<file path="src/rtl/npu_ctrl_pkg.sv">
// Shared types for the NPU control path: layer type encoding and sequencer states.
package npu_ctrl_pkg;

  typedef enum logic [1:0] {
    VEC  = 2'b00,
    WINO = 2'b01,
    SE   = 2'b10,
    RSVD = 2'b11
  } layer_type_e;

  typedef enum logic [2:0] {
    S_IDLE   = 3'd0,
    S_ISSUE  = 3'd1,
    S_WAIT   = 3'd2,
    S_NEXT   = 3'd3,
    S_FINISH = 3'd4
  } seq_state_e;

  function automatic logic is_runnable(input logic [1:0] t);
    return (t != RSVD);
  endfunction

endpackage

</file>
<file path="src/rtl/layer_table.sv">
// Layer type register file: one synchronous write port, one combinational read port,
// cleared to VEC by the asynchronous reset.
module layer_table
  import npu_ctrl_pkg::*;
#(
  parameter int MAX_LAYERS = 16,
  parameter int IDX_W      = $clog2(MAX_LAYERS)
) (
  input  logic             clk,
  input  logic             rst_n,
  input  logic             we,
  input  logic [IDX_W-1:0] waddr,
  input  logic [1:0]       wdata,
  input  logic [IDX_W-1:0] raddr,
  output logic [1:0]       rdata
);

  logic [1:0] mem_q [MAX_LAYERS];
  logic [1:0] mem_d [MAX_LAYERS];

  // Next-state of every entry: only the addressed one takes the write data
  always_comb begin
    for (int i = 0; i < MAX_LAYERS; i++) begin
      mem_d[i] = (we && (waddr == IDX_W'(i))) ? wdata : mem_q[i];
    end
  end

  // Entry storage
  always_ff @(posedge clk or negedge rst_n) begin
    if (!rst_n) begin
      for (int i = 0; i < MAX_LAYERS; i++) begin
        mem_q[i] <= VEC;
      end
    end else begin
      for (int i = 0; i < MAX_LAYERS; i++) begin
        mem_q[i] <= mem_d[i];
      end
    end
  end

  assign rdata = mem_q[raddr];

endmodule

</file>
<file path="src/rtl/layer_sequencer.sv">
// Walks the layer table, issuing one ctrl_start per layer and waiting for ctrl_done.
// Optional WAIT watchdog is compiled in with `define LAYER_SEQ_TIMEOUT_EN.
module layer_sequencer
  import npu_ctrl_pkg::*;
#(
  parameter int MAX_LAYERS     = 16,
  parameter int IDX_W          = $clog2(MAX_LAYERS),
  parameter int TIMEOUT_CYCLES = 1024
) (
  input  logic             clk,
  input  logic             rst_n,
  input  logic             cfg_we,
  input  logic [IDX_W-1:0] cfg_addr,
  input  logic [1:0]       cfg_type,
  input  logic [IDX_W:0]   num_layers,
  input  logic             net_start,
  input  logic             ctrl_done,
  output logic             ctrl_start,
  output logic [1:0]       layer_type,
  output logic [IDX_W-1:0] layer_idx,
  output logic             busy,
  output logic             net_done,
  output logic             err
);

  localparam logic [IDX_W:0] MAX_CNT = (IDX_W + 1)'(MAX_LAYERS);

  if (MAX_LAYERS < 2 || TIMEOUT_CYCLES < 1) begin : g_param_check
    $error("layer_sequencer: unsupported parameter values");
  end

  seq_state_e       state_q, state_d;
  logic [IDX_W-1:0] idx_q, idx_d;
  logic [IDX_W:0]   nl_q, nl_d;
  logic [1:0]       type_q, type_d;
  logic             rsvd_q, rsvd_d;
  logic             start_q, start_d;
  logic             busy_q, busy_d;
  logic             done_q, done_d;
  logic             err_q, err_d;

`ifdef LAYER_SEQ_TIMEOUT_EN
  localparam int              TO_W    = $clog2(TIMEOUT_CYCLES + 1);
  localparam logic [TO_W-1:0] TO_LAST = TO_W'(TIMEOUT_CYCLES - 1);
  logic [TO_W-1:0] wdog_q, wdog_d;
`endif

  logic             tbl_we;
  logic [IDX_W-1:0] rd_addr;
  logic [1:0]       rd_type;
  logic [1:0]       issue_type;
  logic             count_ok;
  logic             last_layer;
  logic             enter_issue;

  assign tbl_we     = cfg_we && (state_q == S_IDLE);
  assign count_ok   = (num_layers != '0) && (num_layers <= MAX_CNT);
  assign last_layer = (({1'b0, idx_q} + (IDX_W + 1)'(1)) == nl_q);
  // Look ahead to the entry the next ISSUE will use; forward a same-cycle write from IDLE
  assign rd_addr    = (state_q == S_IDLE) ? '0 : (idx_q + IDX_W'(1));
  assign issue_type = (tbl_we && (cfg_addr == '0)) ? cfg_type : rd_type;

  layer_table #(
    .MAX_LAYERS (MAX_LAYERS),
    .IDX_W      (IDX_W)
  ) u_table (
    .clk   (clk),
    .rst_n (rst_n),
    .we    (tbl_we),
    .waddr (cfg_addr),
    .wdata (cfg_type),
    .raddr (rd_addr),
    .rdata (rd_type)
  );

  // Next-state and registered-output logic of the sequencer
  always_comb begin
    state_d     = state_q;
    idx_d       = idx_q;
    nl_d        = nl_q;
    type_d      = type_q;
    rsvd_d      = rsvd_q;
    err_d       = err_q;
    enter_issue = 1'b0;
`ifdef LAYER_SEQ_TIMEOUT_EN
    wdog_d      = wdog_q;
`endif
    case (state_q)
      S_IDLE: begin
        if (net_start && count_ok) begin
          state_d     = S_ISSUE;
          idx_d       = '0;
          nl_d        = num_layers;
          err_d       = 1'b0;
          enter_issue = 1'b1;
        end else if (net_start) begin
          err_d = 1'b1;
        end else begin
          state_d = S_IDLE;
        end
      end
      S_ISSUE: begin
        if (rsvd_q) begin
          err_d   = 1'b1;
          state_d = S_IDLE;
        end else begin
          state_d = S_WAIT;
`ifdef LAYER_SEQ_TIMEOUT_EN
          wdog_d  = '0;
`endif
        end
      end
      S_WAIT: begin
        if (ctrl_done) begin
          state_d = S_NEXT;
`ifdef LAYER_SEQ_TIMEOUT_EN
        end else if (wdog_q == TO_LAST) begin
          err_d   = 1'b1;
          state_d = S_IDLE;
        end else begin
          wdog_d  = wdog_q + TO_W'(1);
`else
        end else begin
          state_d = S_WAIT;
`endif
        end
      end
      S_NEXT: begin
        if (last_layer) begin
          state_d = S_FINISH;
        end else begin
          idx_d       = idx_q + IDX_W'(1);
          state_d     = S_ISSUE;
          enter_issue = 1'b1;
        end
      end
      S_FINISH: begin
        state_d = S_IDLE;
      end
      default: begin
        state_d = S_IDLE;
      end
    endcase

    // A reserved entry still spends one ISSUE cycle, but without a start pulse
    if (enter_issue) begin
      rsvd_d = !is_runnable(issue_type);
      if (is_runnable(issue_type)) begin
        type_d = issue_type;
      end else begin
        type_d = type_q;
      end
    end else begin
      rsvd_d = rsvd_q;
    end

    start_d = enter_issue && is_runnable(issue_type);
    busy_d  = (state_d != S_IDLE);
    done_d  = (state_d == S_FINISH);
  end

  // Sequencer state and output registers
  always_ff @(posedge clk or negedge rst_n) begin
    if (!rst_n) begin
      state_q <= S_IDLE;
      idx_q   <= '0;
      nl_q    <= '0;
      type_q  <= 2'b00;
      rsvd_q  <= 1'b0;
      start_q <= 1'b0;
      busy_q  <= 1'b0;
      done_q  <= 1'b0;
      err_q   <= 1'b0;
`ifdef LAYER_SEQ_TIMEOUT_EN
      wdog_q  <= '0;
`endif
    end else begin
      state_q <= state_d;
      idx_q   <= idx_d;
      nl_q    <= nl_d;
      type_q  <= type_d;
      rsvd_q  <= rsvd_d;
      start_q <= start_d;
      busy_q  <= busy_d;
      done_q  <= done_d;
      err_q   <= err_d;
`ifdef LAYER_SEQ_TIMEOUT_EN
      wdog_q  <= wdog_d;
`endif
    end
  end

  assign ctrl_start = start_q;
  assign layer_type = type_q;
  assign layer_idx  = idx_q;
  assign busy       = busy_q;
  assign net_done   = done_q;
  assign err        = err_q;

endmodule

</file>
<file path="config.mk">
export PLATFORM = asap7
export DESIGN_NAME = layer_sequencer
export DESIGN_NICKNAME = d
export VERILOG_FILES = /design/src/rtl/npu_ctrl_pkg.sv /design/src/rtl/layer_table.sv /design/src/rtl/layer_sequencer.sv
export SDC_FILE = /design/constraint.sdc
export NUM_CORES = 1
export LEC_CHECK = 0
export ABC_AREA = 1
export BUFFER_PORTS_ARGS = -buffer_cell BUFx2_ASAP7_75t_R
export CORE_MARGIN = 1
export CORE_UTILIZATION = 30
export CORNER = BC
export CTS_CLUSTER_DIAMETER = 5
export CTS_CLUSTER_SIZE = 24
export DETAILED_ROUTE_END_ITERATION = 7
export PLACE_DENSITY = 0.58
export SKIP_LAST_GASP = 1
export SYNTH_ARGS = -nofsm -noshare
export SYNTH_HDL_FRONTEND = slang
export SYNTH_SLANG_ARGS = --single-unit
</file>
<file path="constraint.sdc">
# times in ps, capacitances in fF
create_clock -name clk -period 340 [get_ports clk]
set_input_delay 34 -clock clk [delete_from_list [all_inputs] [get_ports clk]]
set_output_delay 34 -clock clk [all_outputs]
set_load 2 [all_outputs]
</file>
# Word-level counts from Yosys, hierarchy flattened
# Index checks and enable logic that the tools add are counted.
[word_totals]
regBits = 51
in_bits = 16
output_inout_bits = 10
[op_classes]
n_addsub = 2
order_cmp = 2
eq_ne = 25
n_mux = 21
bitwise_logic = 1
n_reduce_logical = 31
[op_table]
columns = ["op", "count"]
rows = [
  ["4-bit == test, second input constant", 8],
  ["1-bit logical AND", 20],
  ["4-bit by 3-bit == test with 1-bit output, second input constant", 4],
  ["4-bit 2-to-1 mux", 3],
  ["3-bit one-hot mux with 4 select lines", 1],
  ["3-bit 2-to-1 mux", 3],
  ["2-bit binary-select mux with 4-bit select", 1],
  ["4-bit by 2-bit == test with 1-bit output, second input constant", 2],
  ["2-bit 2-to-1 mux", 4],
  ["4-bit one-hot mux with 2 select lines", 1],
  ["3-bit by 2-bit == test with 1-bit output, second input constant", 2],
  ["1-bit 2-to-1 mux", 6],
  ["2-bit inequality test, second input constant", 3],
  ["3-bit AND reduction", 2],
  ["4-bit by 1-bit adder with 5-bit output, second input constant", 1],
  ["5-bit == test", 1],
  ["5-bit greater-or-equal comparator, second input constant", 1],
  ["5-bit <= comparator, second input constant", 1],
  ["4-bit NOT with 5-bit output", 1],
  ["5-bit nonzero test", 1],
  ["4-bit by 1-bit adder with 4-bit output, second input constant", 1],
  ["4-bit by 1-bit == test with 1-bit output, second input constant", 1],
  ["4-bit logical NOT", 1],
  ["1-bit one-hot mux with 2 select lines", 2],
  ["9 further kinds", 11],
]

# Longest topological paths before layout
[logic_depth]
depth_word = 9
depth_mapped = 12

# Hierarchy
# Synthesis repeated with hierarchy kept, for this count alone.
[hier_totals]
cells_unflattened = 329
hier_area_um2 = 45.577
[by_module_without_submodules]
columns = ["module", "n_inst", "cells_each", "area_per_inst_um2"]
rows = [
  ["layer_table", 1, 195, 27.746],
  ["layer_sequencer", 1, 134, 17.831],
]

# Least setup slack after synthesis
# OpenSTA, ideal clock, no wires.
[synth_timing]
kind = "flip-flop to flip-flop"
startpoint = "reg net_done (netlist name)"
endpoint = "reg type_q[1] (netlist: layer_type[1])"
t_arrival_ps = 211.1
slack_ps = 113.9
path_stages_with_launch = 13
path_buffers = 1
path_cell_list = "DFFASRHQNx1 -> NAND2x2 -> NOR2x2 -> NOR2x2 -> BUFx6f -> NAND2x1 -> OAI21x1 -> NOR2x1 -> NOR2x1 -> OAI21x1 -> NAND2x2 -> INVx1 -> AOI21x1"
[synth_lines]
columns = ["item", "line_no", "text"]
rows = [
  ["end signal: assignment", "layer_sequencer.sv:181", "type_q <= type_d;"],
  ["end: declaration", "layer_sequencer.sv:35", "logic [1:0] type_q, type_d;"],
]

==> flow_metrics.env <==
export IMPL_status="completed"
export IMPL_dr_pass1_iters=3
export IMPL_drc=0
export IMPL_synthesis_area_um2=45.6
export IMPL_avgSynthCellArea_um2=0.134
export IMPL_synth_seq_cells=50
export IMPL_power_density_nw_per_um2=26300
export IMPL_numPortBuffers=25
export IMPL_core_um2=149
export IMPL_fin_setup_tns_ps=0
export IMPL_grt_pass1_vias=2845
export IMPL_crit_slowest_cell="DFFASRHQNx1"
export IMPL_worst_r2r_endpoint="ctrl_start$_DFF_PN0_"
export IMPL_cts_tree="built"
export IMPL_placedCellCount=494
export IMPL_rsz0062_at_grt="false"
export IMPL_drt_iter0_drc=72
export IMPL_dp_hpwl_um=648
export IMPL_io_pins=26
export IMPL_start_util=0.306
export IMPL_reg2reg_slack_ps=66
export IMPL_syn_inst=339
export IMPL_required_ps=373
export IMPL_wl_m3_um=417
export IMPL_grt_max_degree=51
export IMPL_path_class="reg -> reg"
export IMPL_ir_drop_v=0.00497
export IMPL_cts_hold_buf=0
export IMPL_endpoint="ctrl_start$_DFF_PN0_"
export IMPL_wl_per_cell_um=1.72
export IMPL_p_leak_nw=24.0
export IMPL_setup_viol=0
export IMPL_cts_resized_gates=0
export IMPL_finalWirelength_um=861
export IMPL_dieArea_um2=205
export IMPL_fin_hold_ws_ps=2.54
export IMPL_crit_chain="NAND3x2 > NOR2x2 > AND3x1 > NAND3x1 > NOR2x1 > AOI21x1 > NAND2x2 > NAND2x2"
export IMPL_cts_buffers=5
export IMPL_yosys_warnings=1
export IMPL_critPathCaptureType="flop"
export IMPL_critPathMaxFanout=14
export IMPL_postCtsSetupBuffers=0
export IMPL_ant_nets=0
export IMPL_drv_slew=0
export IMPL_r2r_start="net_done$_DFF_PN0_"
export IMPL_wl_m2_um=382
export IMPL_layout_nets=427
export IMPL_die_w_um=14.3
export IMPL_clkLatencyLatePin_ps=45
export IMPL_max_cap_viol_count=0
export IMPL_routed_wl_m4_um=50
export IMPL_max_freq_ghz=3.65
export IMPL_fin_skew_ps=3.19
export IMPL_cts_sinks=50
export IMPL_register_area_um2=19.0
export IMPL_min_path_type="in -> reg"
export IMPL_viasPerCell=5.93
export IMPL_nFillCells=758
export IMPL_hold_violations=0
export IMPL_overflow=0
export IMPL_start_kind="flop"
export IMPL_area_growth_pct=14.1
export IMPL_drive_gt1_frac=0.153
export IMPL_rr_worst_depth=8
export IMPL_cp_arrival_ps=307
export IMPL_grt_pass1_wl_um=1410
export IMPL_top_layer="M5"
export IMPL_die_h_um=14.3
export IMPL_cpPeakStageDelay_ps=66
export IMPL_cpMostUsedCell="NAND2x2"
export IMPL_seq_area_frac_synth=0.416
export IMPL_multiInputGateArea_um2=23.0
export IMPL_worst_pin_slew_ps=178
export IMPL_startpoint="net_done$_DFF_PN0_"
export IMPL_yosysUniqueCellTypes=27
export IMPL_clockBufferDepth=2
export IMPL_slew_headroom=0.444
export IMPL_min_period_ps=274
export IMPL_place_ws_ps=68.8
export IMPL_final_cells=502
export IMPL_h_tree_depth=2
export IMPL_grt_usage=0.0529
export IMPL_place_congestion=0.545
export IMPL_clkTransAtPathRegs_ps=21
export IMPL_root_buffer="BUFx4"
export IMPL_insertedDiodeCount=0
export IMPL_min_period_over_period=0.806
export IMPL_vias=2979
export IMPL_fin_ws_ps=65.9
export IMPL_rows=45
==> state kept, by name, summed over array words and instances, names as in the netlist <==
signal and cells:
u_table.mem_q 32, nl_q 5, layer_idx 4, layer_type 2
state_q 2, busy 1, ctrl_start 1, err 1
net_done 1, rsvd_q 1
==> cells by family (layout without fill, tap and decap cells) <==
family | Yosys count | in the layout | synth area share
simple gates | 138 | 138 | 0.308
buf+inv | 65 | 89 | 0.0787
other cells | 1 | 50 | 0.000960
flops | 50 | 50 | 0.416
compound gates | 79 | 79 | 0.175
xor+xnor | 6 | 6 | 0.0214
==> synthesized netlist by cell type <==
master        n  share of area
AND3x1       26          0.050
NOR3x1        1         0.0035
DFFASRHQNx1  50           0.42
INVx1        51          0.049
NAND2x1      24          0.046
OR2x2         2         0.0038
NAND2x2       6          0.019
TIEHIx1       1        0.00096
XNOR2x1       1         0.0038
XNOR2x2       1         0.0035
NAND3x1      14          0.049
AO21x1       43          0.083
XOR2x2        4          0.014
BUFx2         5         0.0080
NAND3x2       1         0.0064
OR3x1         1         0.0019
AO22x1        2         0.0058
INVx2         3         0.0038
OAI21x1      19          0.049
BUFx6f        5          0.016
AOI21x1      12          0.031
BUFx3         1         0.0019
NOR2x1       54           0.10
AND2x2        4         0.0077
NOR2x2        5          0.016
OAI22x1       1         0.0032
OA21x2        2         0.0045
==> critical path, delay by kind of cell, from the launching register on <==
family / cells / cell delay [ps]
flip-flops: 1 / 66
AO/OA/AOI/OAI: 1 / 17
AND/OR/NAND/NOR: 7 / 169
==> cell usage in the layout (no fill, tap or decap), types with 3 or more instances in the layout <==
cell / synthesis / routed
DFFASRHQNx1: 50 / 50
OAI21x1: 19 / 19
NOR2x1: 54 / 54
NAND2x2: 6 / 6
TIEHIx1: 1 / 50
INVx1: 51 / 51
BUFx2: 5 / 25
AOI21x1: 12 / 12
BUFx4: 0 / 5
NAND2x1: 24 / 24
INVx2: 3 / 3
NAND3x1: 14 / 14
NOR2x2: 5 / 5
AND2x2: 4 / 4
XOR2x2: 4 / 4
AO21x1: 43 / 43
AND3x1: 26 / 26
==> final cells by class <==
| cell class | instances | share of cell area |
|---|---|---|
| tie | 50 | 0.0421 |
| multi-input combinational | 223 | 0.442 |
| sequential | 50 | 0.365 |
| clock inverter | 2 | 0.00281 |
| clock buffer | 6 | 0.0132 |
| inverter | 54 | 0.0463 |
| timing repair buffer | 27 | 0.0384 |
| tap | 90 | 0.0505 |
==> routing by layer <==
| layer | GRT usage | up-vias |
|---|---|---|
| M7 | 0 | - |
| M6 | 0 | 0 |
| M5 | 0.00917 | 0 |
| M4 | 0.0143 | 13 |
| M3 | 0.102 | 113 |
| M2 | 0.132 | 1687 |
| M1 | - | 1166 |
==> how the worst min path moves through the flow <==
stage / startpoint / slack, ps / depth (start not counted) / end
global placement: layer_type[0]$_DFFE_PN0P_ / 40 / 1 / layer_type[0]$_DFFE_PN0P_
CTS: ctrl_done / 1 / 2 / state_q[0]$_DFF_PN0_
global route: num_layers[3] / 0.2 / 2 / nl_q[3]$_DFFE_PN0P_
finish: ctrl_done / 3 / 2 / state_q[0]$_DFF_PN0_
detailed placement: layer_type[0]$_DFFE_PN0P_ / 40 / 1 / layer_type[0]$_DFFE_PN0P_
floorplan: rst_n / 17 / 0 / busy$_DFF_PN0_
==> per-stage QoR <==
| stage | cell area (um2) | util | total power, mW |
|---|---|---|---|
| 2_1_floorplan | 47.7 | - | 1.18 |
| 3_3_place_gp | 51.1 | 0.343 | 1.25 |
| 3_5_place_dp | 51.1 | 0.343 | 1.25 |
| 4_1_cts | 52.0 | 0.349 | 1.38 |
| 5_1_grt | 52.0 | 0.349 | 1.43 |
| 6_report | 52.0 | 0.349 | 1.37 |
==> where the power goes <==
group / internal (mW) / switching [mW] / total (mW)
Clock: 0.0519 / 0.0747 / 0.127
Sequential: 0.380 / 0.108 / 0.488
Combinational: 0.317 / 0.436 / 0.754
Note: power is estimated with default switching activity, not from simulation.
